`config.mk`:
```
export PLATFORM = ihp-sg13g2
export DESIGN_NAME = gearbox_192_64
export DESIGN_NICKNAME = d
export VERILOG_FILES = /design/src/rtl/pcs25g_pkg.sv /design/src/rtl/pcs_sync_fifo.sv /design/src/rtl/gearbox_192_64.sv
export SDC_FILE = /design/constraint.sdc
export NUM_CORES = 1
export LEC_CHECK = 0
export BUFFER_PORTS_ARGS = -buffer_cell sg13g2_buf_2
export CAP_MARGIN = 0
export CORE_ASPECT_RATIO = 0.75
export CORE_MARGIN = 20
export CORE_UTILIZATION = 52
export CTS_CLUSTER_DIAMETER = 150
export DETAILED_ROUTE_END_ITERATION = 6
export PLACE_DENSITY = 0.78
export SLEW_MARGIN = 30
export SYNTH_ARGS = -nofsm -noshare
export SYNTH_HDL_FRONTEND = slang
export SYNTH_HIERARCHICAL = 1
export SYNTH_SLANG_ARGS = --single-unit
```
`constraint.sdc`:
```
create_clock -name clk -period 1 [get_ports clk]
set_input_delay 0.1 -clock clk [delete_from_list [all_inputs] [get_ports clk]]
set_output_delay 0.1 -clock clk [all_outputs]
set_load 0.005 [all_outputs]
```
`src/rtl/pcs25g_pkg.sv`:
```
// pcs25g_pkg: shared widths for the 25G PCS gearbox chain
package pcs25g_pkg;
  localparam int GB_IN_W  = 192;
  localparam int GB_OUT_W = 64;
  localparam int GB_BEATS = 3;
endpackage

```
`src/rtl/pcs_sync_fifo.sv`:
```
// pcs_sync_fifo: single-clock FIFO exposing its head entry combinationally
module pcs_sync_fifo #(
  parameter int WIDTH = 193,
  parameter int DEPTH = 2
) (
  input  logic             clk,
  input  logic             reset_n,
  input  logic             en,
  input  logic             push,
  input  logic             pop,
  input  logic [WIDTH-1:0] wdata,
  output logic [WIDTH-1:0] head,
  output logic             full,
  output logic             empty
);
  localparam int PW = $clog2(DEPTH);
  localparam int CW = PW + 1;
  logic [WIDTH-1:0] mem [DEPTH];
  logic [PW-1:0] wr_ptr, rd_ptr;
  logic [CW-1:0] count;
  function automatic logic [PW-1:0] nxt(input logic [PW-1:0] p);
    return (p == PW'(DEPTH - 1)) ? '0 : p + PW'(1);
  endfunction
  assign full  = count == CW'(DEPTH);
  assign empty = count == '0;
  assign head  = mem[rd_ptr];
  // storage is not reset; only the pointers define what is valid
  always_ff @(posedge clk)
    if (en && push) mem[wr_ptr] <= wdata;
  // pointers and occupancy; a simultaneous push and pop leaves count unchanged
  always_ff @(posedge clk or negedge reset_n)
    if (!reset_n) begin
      wr_ptr <= '0;
      rd_ptr <= '0;
      count  <= '0;
    end else if (en) begin
      if (push) wr_ptr <= nxt(wr_ptr);
      if (pop) rd_ptr <= nxt(rd_ptr);
      count <= count + CW'(push) - CW'(pop);
    end
endmodule

```
`src/rtl/gearbox_192_64.sv`:
```
// gearbox_192_64: splits buffered 192-bit words into three 64-bit beats
module gearbox_192_64 import pcs25g_pkg::*; #(
  parameter int FIFO_DEPTH = 2
) (
  input  logic                clk,
  input  logic                reset_n,
  input  logic                in_enable,
  output logic                out_idle,
  input  logic [GB_IN_W-1:0]  in_data,
  input  logic                in_datavalid,
  input  logic                in_dataerror,
  output logic [GB_OUT_W-1:0] out_data,
  output logic                out_datavalid,
  output logic                out_dataerror,
  output logic                out_protoerr,
  input  logic                in_idle
);
  logic [GB_IN_W:0] head;
  logic full, empty, push, pop;
  logic [1:0] beat;
  assign out_idle      = in_enable & ~full;
  assign push          = in_datavalid & out_idle;
  assign out_datavalid = in_enable & ~empty & in_idle;
  assign pop           = out_datavalid & (beat == 2'(GB_BEATS - 1));
  assign out_dataerror = head[GB_IN_W] & out_datavalid;
  // beat select; zero whenever no beat is presented
  always_comb
    out_data = !out_datavalid ? '0 :
               beat == 2'd0 ? head[GB_OUT_W-1:0] :
               beat == 2'd1 ? head[2*GB_OUT_W-1:GB_OUT_W] :
               head[3*GB_OUT_W-1:2*GB_OUT_W];
  pcs_sync_fifo #(.WIDTH(GB_IN_W + 1), .DEPTH(FIFO_DEPTH)) u_fifo (
    .clk(clk),
    .reset_n(reset_n),
    .en(in_enable),
    .push(push),
    .pop(pop),
    .wdata({in_dataerror, in_data}),
    .head(head),
    .full(full),
    .empty(empty)
  );
  // beat position within the head word and sticky handshake-violation flag
  always_ff @(posedge clk or negedge reset_n)
    if (!reset_n) begin
      beat         <= '0;
      out_protoerr <= 1'b0;
    end else if (in_enable) begin
      if (out_datavalid) beat <= pop ? 2'd0 : beat + 2'd1;
      if (in_datavalid && !out_idle) out_protoerr <= 1'b1;
    end
endmodule

```
==> impl_results.md, run 1 <==
* Setup ws final at -0.505 ns
* Initial antenna violation count at 0
* Initial DRT Pass Iterations at 4
* Fill cells at 2175
* Power Internal at 0.0581 W
* Wire length on Metal3 at 31.2 mm
* Top-area cell type share of the netlist area at 0.546
* Antenna diodes at 0
* Height of the die at 266 um
* CP max FO at 8
* Cells on worst reg2reg path at 10
* Metal4 wire length at 780 um
* CP endpoint kind: output port
* Sequential cell area at 19300 um2
* Area fraction in compound gates after synthesis at 0.0174
* Simple-Gate Fraction of Synth Area at 0.0346
* Detail Placement HPWL at 51.1 mm
* Power Density at 1430 nW/um2
* Final Cycle Share at 1.51
* Layout Cells excl Fill at 2396
* Setup slack at placement at -0.445 ns
* Rel. slew slack at 0.910
* Final Power at 0.0736 W
* P_sw at 0.0156 W
* WS Path Type: reg2out
* Top sig layer: Metal4
* Final hold vios at 0
* Total of max-cap violations at 0
* Leak at 1530 nW
* Skew final at 0.00464 ns
* RR Startpoint: u_fifo/count[1]
* Synth area leaders: dfrbpq_1 55%, mux2_1 33%, buf_16 4.5%
* Worst EP arrival at 1.41 ns
* Area occupied by multi-input gates at 13700 um2
* Io pins at 266
* Pins Over Slew Limit at 0
* Worst hold slack at 0.0329 ns
* Yosys synthesis warning count at 4
* First-pass GRT wire length at 108 mm
* CTS buffer count at 59
* CP Cell Sequence: buf_16 -> buf_8 -> buf_16 -> mux2_1 -> mux2_1 -> o21ai_1 -> nor2_1 -> buf_2
* Pin count of the biggest net entering global routing at 9
* Total gr overflow at 0
* Hold Path Class: in2reg
* Port Buf Inserts at 265
* Layout area overhead at 45.8%
* RSZ-0062 raised after global routing: true
* DRC viols at 0
* WP buf/inv at 4
* Mux cell area share after synthesis at 0.331
* Distinct cells, synth at 23
* Post-synthesis area per instance at 26.0 um2
* CTS H-tree depth at 3
* Clock-pin transition on the worst setup and hold timing paths at 0.03 ns
* Max-fanout violation count at 0
* Reg2reg end: u_fifo/mem[0][35]
* Wl on Metal2 at 40.7 mm
* Logic pwr share at 0.334
* FF-to-FF setup slack at -0.33 ns
* Startpoint Class: flop
* Yosys reg bits at 393
* Total track usage at 0.102
* Die X at 341 um
* CTS tree: done
* Sw Share at 0.211
* CTS Sinks at 393
* Number of global-route vias before repair at 14700
* Gpl congestion at 0.559
* Share of cells above drive strength 1 at 0.238
* DR vias/cell at 5.39
* Die area at 90500 um2
* Setup TNS at -137.79 ns
* Outcome: finished, violations left
* Bufs on Longest Clock Path at 3
* Tap cells at 0
* Cell area after synthesis at 35300 um2
* Vias at 12900
* Post-synth top cells: 644 x mux2_1, 393 x dfrbpq_1, 66 x nor2_1, 65 x nand2b_1, 65 x o21ai_1
* Most instantiated library cell after synthesis: mux2_1
* Min cycle time layout at 1.51 ns
* WL/cell at 30.3 um
* CP max stage cell: dfrbpq_2
* Sequential cell area fraction in the yosys report at 0.546
* Peak Freq at 664 MHz
* DRT iter0 DRCs at 471
* Largest family of logic cells by synthesized area: multiplexers
* Standard-cell rows at 58
* Required time of the critical path at 0.90 ns
* XOR/XNOR Fraction of Synth Area at 0.00165
* Root buffer cell: buf_16
* Synth Instances at 1355
* Fin nets at 2588
* Crit path max-delay family: buffers and inverters
* Hold Path Origin: in_data[144]
* Initial Util at 0.535
* Max IR drop VDD at 20.5 mV
* Worst-margin pin slew at 0.225 ns
* Placed cells at 2105
* Hold path cells at 2
* Register share of total power at 0.471
* Main flop type after synthesis: dfrbpq_1
* Core area at 65900 um2
* CP peak stage delay at 0.22 ns
* Clk network pwr share at 0.195
* Yosys top cell by area: dfrbpq_1
* Final setup violation count at 457
* Drt total wl at 72.6 mm
* Hold endpoint: u_fifo/mem[0][144]
* Failing checks: negative setup slack
* ANT nets after route at 0
* Clock latency on the worst-skew pair at 0.28 ns
==> worst reg2reg max path: cells and delay by family (launching register included) <==
kind	cells	stage delay (ns)
buf+inv	4	0.43
flops	1	0.17
mux	1	0.16
simple gates	5	0.47
==> through the flow <==
step,utilization,area (um2)
2_1_floorplan,-,38200
6_report,0.781,51400
5_1_grt,0.781,51400
4_1_cts,0.766,50400
3_3_place_gp,0.627,41300
3_5_place_dp,0.627,41300
==> layout by cell type (no fill, tap or decap), types with 4 or more instances in the layout <==
master and count:
nor2_2 22, nor2_1 45, buf_16 191, dfrbpq_1 392, nand2b_1 65, o21ai_1 65
xnor2_1 4, buf_2 285, buf_8 62, buf_1 59, dlygate4sd3_1 153, tiehi 386
mux2_1 644
==> worst max-delay path by stage <==
stage,endpoint,start,slack [ns],depth (start not counted)
4_1_cts,out_data[39],u_fifo/rd_ptr,-0.52,8
6_report,out_data[3],u_fifo/rd_ptr,-0.51,8
2_1_floorplan,u_fifo/mem[0][100],u_fifo/count[1],-0.13,9
5_1_grt,out_data[15],u_fifo/rd_ptr,-0.59,9
3_3_place_gp,out_data[57],in_enable,-0.25,7
3_5_place_dp,out_data[29],u_fifo/rd_ptr,-0.44,9
==> metal layers <==
metal,GRT usage,vias to the layer above
Metal1,-,6847
Metal2,0.254,5949
Metal3,0.162,116
Metal4,0.00119,0
Metal5,0,-
==> sequential cells by signal, summed over array words and instances (netlist names) <==
signal	flops
beat	2
u_fifo/count	2
u_fifo/mem	386
u_fifo/rd_ptr	1
out_protoerr	1
u_fifo/wr_ptr	1
==> area by class of cell <==
cell class              instances  area share
clock buffers                  66      0.0582
clock inverters                 1    0.000106
inverters                       2    0.000318
multi-input cells             862       0.266
flip-flops and latches        393       0.374
tie cells                     386      0.0545
repair buffers                686       0.246
==> power by group through the flow <==
stage,sequential [W],combinational (W),clock (W)
after floorplan,0.0336,0.0154,0
after detailed placement,0.0347,0.0201,0
final,0.0347,0.0246,0.0143
after CTS,0.0346,0.0232,0.0144
after global routing,0.0353,0.0261,0.0149
after global placement,0.0344,0.0197,0
==> cell families (layout without fill, tap and decap cells) <==
kind of cell / Yosys count / after routing
flip-flops: 393 / 393
AND/OR/NAND/NOR: 147 / 147
multiplexers: 644 / 644
buffers and inverters: 99 / 755
other: 1 / 386
AO/OA/AOI/OAI: 67 / 67
XOR/XNOR: 4 / 4
==> timing repair <==
item | CTS | global route
endpoints found under the setup margin | 458 | 458
resized for setup | 246 | 77
hold buffers | 151 | 2
setup buffers | 47 | 37
hold endpoints to repair | 260 | 2
gates cloned | 0 | 0
pin swaps | 21 | 34
(Power assumes the default switching activity.)
==> run 2: changes to the inputs <==
==> constraint.sdc (replaced) <==
create_clock -name clk -period 1 [get_ports clk]
set_input_delay 0.1 -clock clk [delete_from_list [all_inputs] [get_ports clk]]
set_output_delay 0.1 -clock clk [all_outputs]
set_load 0.01 [all_outputs]
==> run 2 against run 1 <==
The run still ends with negative setup slack unresolved. Critical path depth increased by 1. Critical endpoint is now out_data[43]. Non-clock buffer count increased by 3. Clock skew increased by 0.0013 ns. Global-route usage increased by 0.17 points. Largest cell class unchanged. Design area about the same. Final cell count increased by 0.13%.
==> impl_results.md, run 2 (synthesis results as in run 1) <==
* Final Cycle Share at 1.48 (-0.0248)
* Power Density at 1440 nW/um2 (+0.79%)
* Port Buf Inserts at 265 (unchanged)
* Total of max-cap violations at 0 (unchanged)
* Sequential cell area at 19300 um2 (about the same)
* DRC viols at 0 (unchanged)
* Hold Path Class: in2reg
* ANT nets after route at 0 (unchanged)
* Skew final at 0.00593 ns (+0.00128 ns)
* Reg2reg end: u_fifo/mem[1][105]
* Commonest non-fill, non-tap cell in the layout: mux2_1
* Tap cells at 0 (unchanged)
* Leak at 1530 nW (+0.34%)
* Drt total wl at 74.8 mm (+2.9%)
* Die X at 341 um (unchanged)
* Height of the die at 266 um (unchanged)
* CP endpoint kind: output port
* CP dominant cell by count: buf_16
* Number of global-route vias before repair at 14600 (-0.31%)
* Bufs on Longest Clock Path at 3 (unchanged)
* CP Cell Sequence: buf_16 -> buf_16 -> buf_16 -> buf_1 -> mux2_1 -> mux2_1 -> o21ai_1 -> nor2_1 -> buf_2
* Total gr overflow at 0 (unchanged)
* Vias at 13100 (+1.8%)
* Max-fanout violation count at 0 (unchanged)
* Min cycle time layout at 1.48 ns (-0.0248 ns)
* Crit path max-delay family: buffers and inverters
* Required time of the critical path at 0.90 ns (about the same)
* Standard-cell rows at 58 (unchanged)
* Regs by FF count: u_fifo/mem: 386 flops, beat: 2 flops, u_fifo/count: 2 flops
* Initial Util at 0.535 (unchanged)
* RR Startpoint: u_fifo/count[1]
* P_sw at 0.0159 W (+2.4%)
* Core area at 65900 um2 (unchanged)
* Io pins at 266 (unchanged)
* Area post-placement at 41200 um2 (-0.38%)
* Logic pwr share at 0.337 (+0.003)
* Root buffer cell: buf_16
* Startpoint Class: flop
* DRT iter0 DRCs at 573 (+22%)
* Register share of total power at 0.469 (-0.002)
* Fill cells at 2151 (-1.1%)
* First-pass GRT wire length at 110 mm (+1.2%)
* FF-to-FF setup slack at -0.29 ns (+0.04 ns)
* WP buf/inv at 5 (+1)
* WS Path Type: reg2out
* Layout Cells excl Fill at 2399 (+0.13%)
* Die area at 90500 um2 (unchanged)
* Setup TNS at -109.11 ns (+28.68 ns)
* CTS Sinks at 393 (unchanged)
* CTS tree: done
* DR vias/cell at 5.48 (+1.6%)
* Clk network pwr share at 0.194 (about the same)
* Initial antenna violation count at 0 (unchanged)
* Max IR drop VDD at 19.4 mV (-5.5%)
* Initial DRT Pass Iterations at 4 (unchanged)
* Commonest cells after routing, fill and taps aside: 643 x mux2_1, 390 x dfrbpq_1, 386 x tiehi
* Final Power at 0.0742 W (+0.77%)
* Share of cells above drive strength 1 at 0.235 (-0.00363)
* Placed cells at 2096 (-0.43%)
* Area occupied by multi-input gates at 13600 um2 (-0.33%)
* CP max stage cell: dfrbpq_2
* Clock latency on the worst-skew pair at 0.29 ns (about the same)
* Pins Over Slew Limit at 0 (unchanged)
* Outcome: finished, violations left
* CP peak stage delay at 0.23 ns (about the same)
* Design area at 51400 um2 (about the same)
* Power Internal at 0.0583 W (+0.32%)
* Final hold vios at 0 (unchanged)
* Antenna diodes at 0 (unchanged)
* CTS H-tree depth at 3 (unchanged)
* CTS buffer count at 59 (unchanged)
* Peak Freq at 676 MHz (+1.7%)
* CP max FO at 8 (unchanged)
* Detail Placement HPWL at 50.6 mm (-0.94%)
* Layout area overhead at 45.8% (about the same)
* Final setup violation count at 455 (-0.44%)
* Worst EP arrival at 1.38 ns (-0.03 ns)
* Setup ws final at -0.480 ns (+0.0248 ns)
* Hold endpoint: u_fifo/mem[1][108]
* Fin nets at 2591 (+0.12%)
* Pin count of the biggest net entering global routing at 9 (unchanged)
* Setup slack at placement at -0.393 ns (+0.0513 ns)
* Gpl congestion at 0.548 (-2.0%)
* Total track usage at 0.103 (+0.00166)
* Rel. slew slack at 0.932 (+0.0212)
* Clock-pin transition on the worst setup and hold timing paths at 0.02 ns (about the same)
* RSZ-0062 raised after global routing: true
* WL/cell at 31.2 um (+2.8%)
* Failing checks: negative setup slack
* Cells on worst reg2reg path at 10 (unchanged)
* Max reg flops at 386 (unchanged)
* Sw Share at 0.215 (+0.00350)
* Hold path cells at 2 (unchanged)
* Hold Path Origin: in_data[108]
* Worst-margin pin slew at 0.172 ns (-0.0531 ns)
* Top reg by flops: u_fifo/mem
[run 2: cell count changes in the layout (fill, tap and decap cells not counted), moves of 2 or more]
cell,previous run,this run
nor2_1,45,59
nor2_2,22,8
buf_1,59,45
dfrbpq_2,1,3
dfrbpq_1,392,390
buf_16,191,183
buf_4,2,9
dlygate4sd3_1,153,168
buf_8,62,70
buf_2,285,280
[run 2: cell type report]
class,count,area share
sequential,393,0.375
multi-input combinational,862,0.265
timing repair buffer,689,0.247
clock buffer,66,0.0582
tie,386,0.0545
inverter,2,0.000459
clock inverter,1,0.000106
[run 2: how the worst max path moves through the flow]
stage                          startpoint                 end  cells past startpoint
after floorplan           u_fifo/count[1]  u_fifo/mem[0][100]                      9
after global placement      u_fifo/rd_ptr         out_data[6]                      8
after detailed placement    u_fifo/rd_ptr        out_data[28]                      9
after CTS                   u_fifo/rd_ptr        out_data[48]                      8
after global routing        u_fifo/rd_ptr        out_data[13]                      8
final                       u_fifo/rd_ptr        out_data[43]                      9
[run 2: stage by stage]
step / utilization / hold slack [ns]
global placement: 0.625 / 0.278
finish: 0.780 / 0.0361
global route: 0.780 / 0.000330
CTS: 0.771 / 0.000600
detailed placement: 0.625 / 0.287
floorplan: - / 0.197
[run 2: power by group through the flow]
stage	sequential (W)	combinational [W]	clock, W
2_1_floorplan	0.0336	0.0158	0
3_3_place_gp	0.0344	0.0197	0
3_5_place_dp	0.0347	0.0200	0
4_1_cts	0.0346	0.0237	0.0144
5_1_grt	0.0353	0.0266	0.0149
6_report	0.0348	0.0250	0.0144
[run 2: metal layers]
metal   share of wire  up-vias  global-route usage  wire length (um)
Metal1              -     6855                   -                 -
Metal2           0.59     6105               0.273             43800
Metal3           0.40      178               0.153             29800
Metal4          0.016        0            0.000953              1180
Metal5              0        -                   0                 0
[run 2: timing repair]
item / CTS / global route
setup endpoints to repair: 456 / 458
hold buffers: 168 / 0
setup buffers: 60 / 29
gates resized for setup: 253 / 78
pin swaps: 27 / 47
endpoints found under the hold margin: 308 / 0
[run 2: worst reg2reg max path, stage by stage (launching register included)]
cell and delay, ns:
dfrbpq_2 0.19, nor2b_2 0.09, nor2b_2 0.05, and2_2 0.11, buf_2 0.08, nand3_1 0.07, buf_4 0.11, buf_16 0.09
buf_16 0.10, buf_16 0.09, mux2_1 0.17
==> run 3: changes to the inputs <==
CORE_UTILIZATION = 55   (was 52)
PLACE_DENSITY = 0.79   (was 0.78)
SYNTH_HIERARCHICAL = unset   (was 1)
clock period = 1.39 ns   (was 1 ns; I/O delays follow)
==> run 3 against run 2 <==
Sequential cell count stayed put. Hold slack better by 0.020 ns. Core utilization decreased by 5.3 points. Global-route usage shrank 0.14 points. Setup slack improved by 0.36 ns. Wire length down 11%. The run still ends with negative setup slack unresolved. Design area decreased by 14%. Non-clock buffer count decreased by 191.
==> impl_results.md, run 3 <==
* Outcome: finished, violations left
* Failing checks: negative setup slack
* Commonest non-fill, non-tap cell in the layout: mux2_1
* Metal2 GRT Util at 0.247 (-0.0265)
* FF-to-FF setup slack at 0.07 ns (+0.36 ns)
* WL/cell at 30.8 um (-1.3%)
* Io pins at 266 (unchanged)
* Final Power at 0.0503 W (-32%)
* Standard-cell rows at 56 (-3.4%)
* Fin nets at 2363 (-8.8%)
* Min cycle time layout at 1.51 ns
* Yosys top cell by area: dfrbpq_1
* Global routing usage on Metal3 at 0.169 (+0.0153)
* Total of max-cap violations at 0 (unchanged)
* Final setup violation count at 36 (-92%)
* Rel. slew slack at 0.886 (-0.0460)
* Sequential cell area fraction in the yosys report at 0.570 (+0.0238)
* Antenna diodes at 0 (unchanged)
* Synth area leaders: dfrbpq_1 57%, mux2_1 24%, buf_16 2.6%
* Post-synthesis area per instance at 25.4 um2 (-2.4%)
* CTS Sinks at 393 (unchanged)
* Worst-margin pin slew at 0.287 ns (+0.115 ns)
* Cells on worst reg2reg path at 8 (-2)
* Hold Path Class: in2reg
* Bufs on Longest Clock Path at 3 (unchanged)
* Setup ws final at -0.124 ns (+0.356 ns)
* CP max stage cell: a221oi_1
* Core area at 60500 um2 (-8.2%)
* Initial Util at 0.559 (+0.0237)
* Final core occ at 0.727 (-0.0530)
* Commonest cells after routing, fill and taps aside: 452 x mux2_1, 388 x dfrbpq_1, 386 x tiehi
* Total gr overflow at 0 (unchanged)
* Metal4 Resource Use GR at 0.000668 (-0.000284)
* Most instantiated library cell after synthesis: mux2_1
* DRT iter0 DRCs at 503 (-12%)
* Detail Placement HPWL at 50.9 mm (+0.74%)
* RR Startpoint: u_fifo.count[1]
* Die X at 326 um (-4.3%)
* Cell area after synthesis at 33800 um2 (-4.2%)
* Root buffer cell: buf_16
* Drt total wl at 66.8 mm (-11%)
* Clock latency on the worst-skew pair at 0.28 ns (about the same)
* Yosys reg bits at 393 (unchanged)
* Share of cells above drive strength 1 at 0.254 (+0.0191)
* DRC viols at 0 (unchanged)
* Max IR drop VDD at 20.2 mV (+4.0%)
* Top reg by flops: u_fifo.mem
* Clock-pin transition on the worst setup and hold timing paths at 0.03 ns (about the same)
* Regs by FF count: u_fifo.mem: 386 flops, beat: 2 flops, u_fifo.count: 2 flops
* Top Usage Layer GRT: Metal2
* Yosys synthesis warning count at 1 (-3)
* CP endpoint kind: output port
* Max reg flops at 386 (unchanged)
* RSZ-0062 raised after global routing: true
* ANT nets after route at 0 (unchanged)
* CP Launch Point: beat[0]
* Post-synth top cells: 452 x mux2_1, 393 x dfrbpq_1, 67 x a21oi_1, 47 x nand2_1, 45 x a221oi_1
* Required time of the critical path at 1.25 ns (+0.35 ns)
* Port Buf Inserts at 265 (unchanged)
* Distinct cells, synth at 29 (+26%)
* Layout area overhead at 30.2%
* Initial antenna violation count at 0 (unchanged)
* CTS tree: done
* WS Path Type: reg2out
* CP max FO at 6 (-2)
* Height of the die at 255 um (-4.1%)
* Worst setup path endpoint: out_data[56]
* Number of global-route vias before repair at 13400 (-8.0%)
* Synth Instances at 1330 (-1.8%)
* Power Density at 1140 nW/um2 (-21%)
* Reg2reg end: u_fifo.mem[0][35]
* Skew final at 0.0110 ns (+0.00508 ns)
* DR vias/cell at 5.67 (+3.5%)
* CP Cell Sequence: nor2b_2 -> buf_8 -> buf_16 -> buf_1 -> mux2_1 -> nand2b_1 -> a221oi_1 -> buf_2
* Tap cells at 0 (unchanged)
* Max-fanout violation count at 0 (unchanged)
* Final hold vios at 0 (unchanged)
* First-pass GRT wire length at 100 mm (-8.9%)
* Die area at 83100 um2 (-8.2%)
* Main flop type after synthesis: dfrbpq_1
* Total track usage at 0.102 (-0.00145)
* # hold bufs at CTS at 0 (-100%)
* CP peak stage delay at 0.23 ns (about the same)
* Gpl congestion at 0.544 (-0.69%)
* Leak at 1440 nW (-5.9%)
* Top-area cell type share of the netlist area at 0.570 (+0.0238)
* Fill cells at 2384 (+11%)
* Initial DRT Pass Iterations at 5 (+1)
* CTS H-tree depth at 3 (unchanged)
* Pins Over Slew Limit at 0 (unchanged)
* Worst EP arrival at 1.37 ns (about the same)
* Peak Freq at 661 MHz
* Startpoint Class: flop
* Final Cycle Share at 1.09
* CTS buffer count at 59 (unchanged)
* Vias at 12300 (-6.4%)
* Pin count of the biggest net entering global routing at 9 (unchanged)
==> run 3: cell types whose count changed after synthesis, sizes merged, moves of 20 or more <==
cell    previous run  this run
a21o               1        26
a21oi              0        67
a221oi             0        45
a22oi              1        25
mux2             644       452
nand2              2        48
nand2b            65        41
nor2              67        24
nor3               1        21
o21ai             65        26
==> run 3: cells by family (layout without fill, tap and decap cells) <==
| kind of cell | after synthesis | count (layout) | share of synthesized area |
|---|---|---|---|
| multiplexers | 471 | 471 | 0.264 |
| flip-flops | 393 | 393 | 0.570 |
| AO/OA/AOI/OAI | 189 | 189 | 0.0621 |
| AND/OR/NAND/NOR | 160 | 160 | 0.0398 |
| buffers and inverters | 113 | 569 | 0.0626 |
| XOR/XNOR | 3 | 3 | 0.00129 |
| other | 1 | 386 | 0.000215 |
==> run 3: power breakdown <==
part | internal, W | switching (W)
sequential | 0.0231 | 0.00201
clock | 0.00689 | 0.00337
combinational | 0.00919 | 0.00572
total | 0.0392 | 0.0111
==> run 3: metal layers <==
| layer | vias to the layer above | share of wire | wire, um |
|---|---|---|---|
| Metal1 | 6479 | - | - |
| Metal4 | 2 | 0.014 | 903 |
| Metal2 | 5649 | 0.54 | 36000 |
| Metal3 | 172 | 0.45 | 29800 |
| Metal5 | - | 0.00052 | 35 |
==> run 3: what timing repair did <==
action                                  in CTS  in global routing
endpoints found under the setup margin      93                 84
setup buffers                               27                 13
resized for setup                          183                 63
pin swaps                                   30                 31
hold endpoints to repair                     0                  0
==> run 3: final cells by class <==
| type | count | area [um2] | area share |
|---|---|---|---|
| sequential | 393 | 19300 | 0.438 |
| multi-input combinational | 823 | 12700 | 0.288 |
| timing repair buffer | 498 | 6210 | 0.141 |
| clock buffer | 66 | 2990 | 0.0681 |
| tie | 386 | 2800 | 0.0637 |
| inverter | 4 | 21.8 | 0.000495 |
| clock inverter | 1 | 5.44 | 0.000124 |
==> run 3: how the worst min path moves through the flow <==
stage | start | to | slack (ns) | cells past startpoint
final | in_data[72] | u_fifo.mem[0][72] | 0.06 | 2
after global placement | out_protoerr | out_protoerr | 0.27 | 1
after floorplan | reset_n | beat[0] | 0.24 | 0
after global routing | in_data[72] | u_fifo.mem[0][72] | 0.008 | 2
after CTS | in_data[72] | u_fifo.mem[0][72] | 0.01 | 2
after detailed placement | out_protoerr | out_protoerr | 0.29 | 1
==> run 3: worst max-delay path: cells and delay by family (launching register included) <==
family,cells,cell delay [ns]
flops,1,0.19
buf+inv,4,0.39
mux,1,0.11
compound gates,1,0.23
simple gates,2,0.18
==> run 3: per-stage QoR <==
stage	instance area (um2)	cells	setup slack [ns]	TNS, ns	hold WS [ns]
after floorplan	36600	1715	0.353	0	0.236
after global placement	39000	2066	0.00194	0	0.274
after detailed placement	39000	2067	-0.157	-2.96	0.287
after CTS	43400	2160	-0.152	-3.64	0.0109
after global routing	44000	2171	-0.234	-7.95	0.00805
final	44000	2171	-0.124	-1.94	0.0558
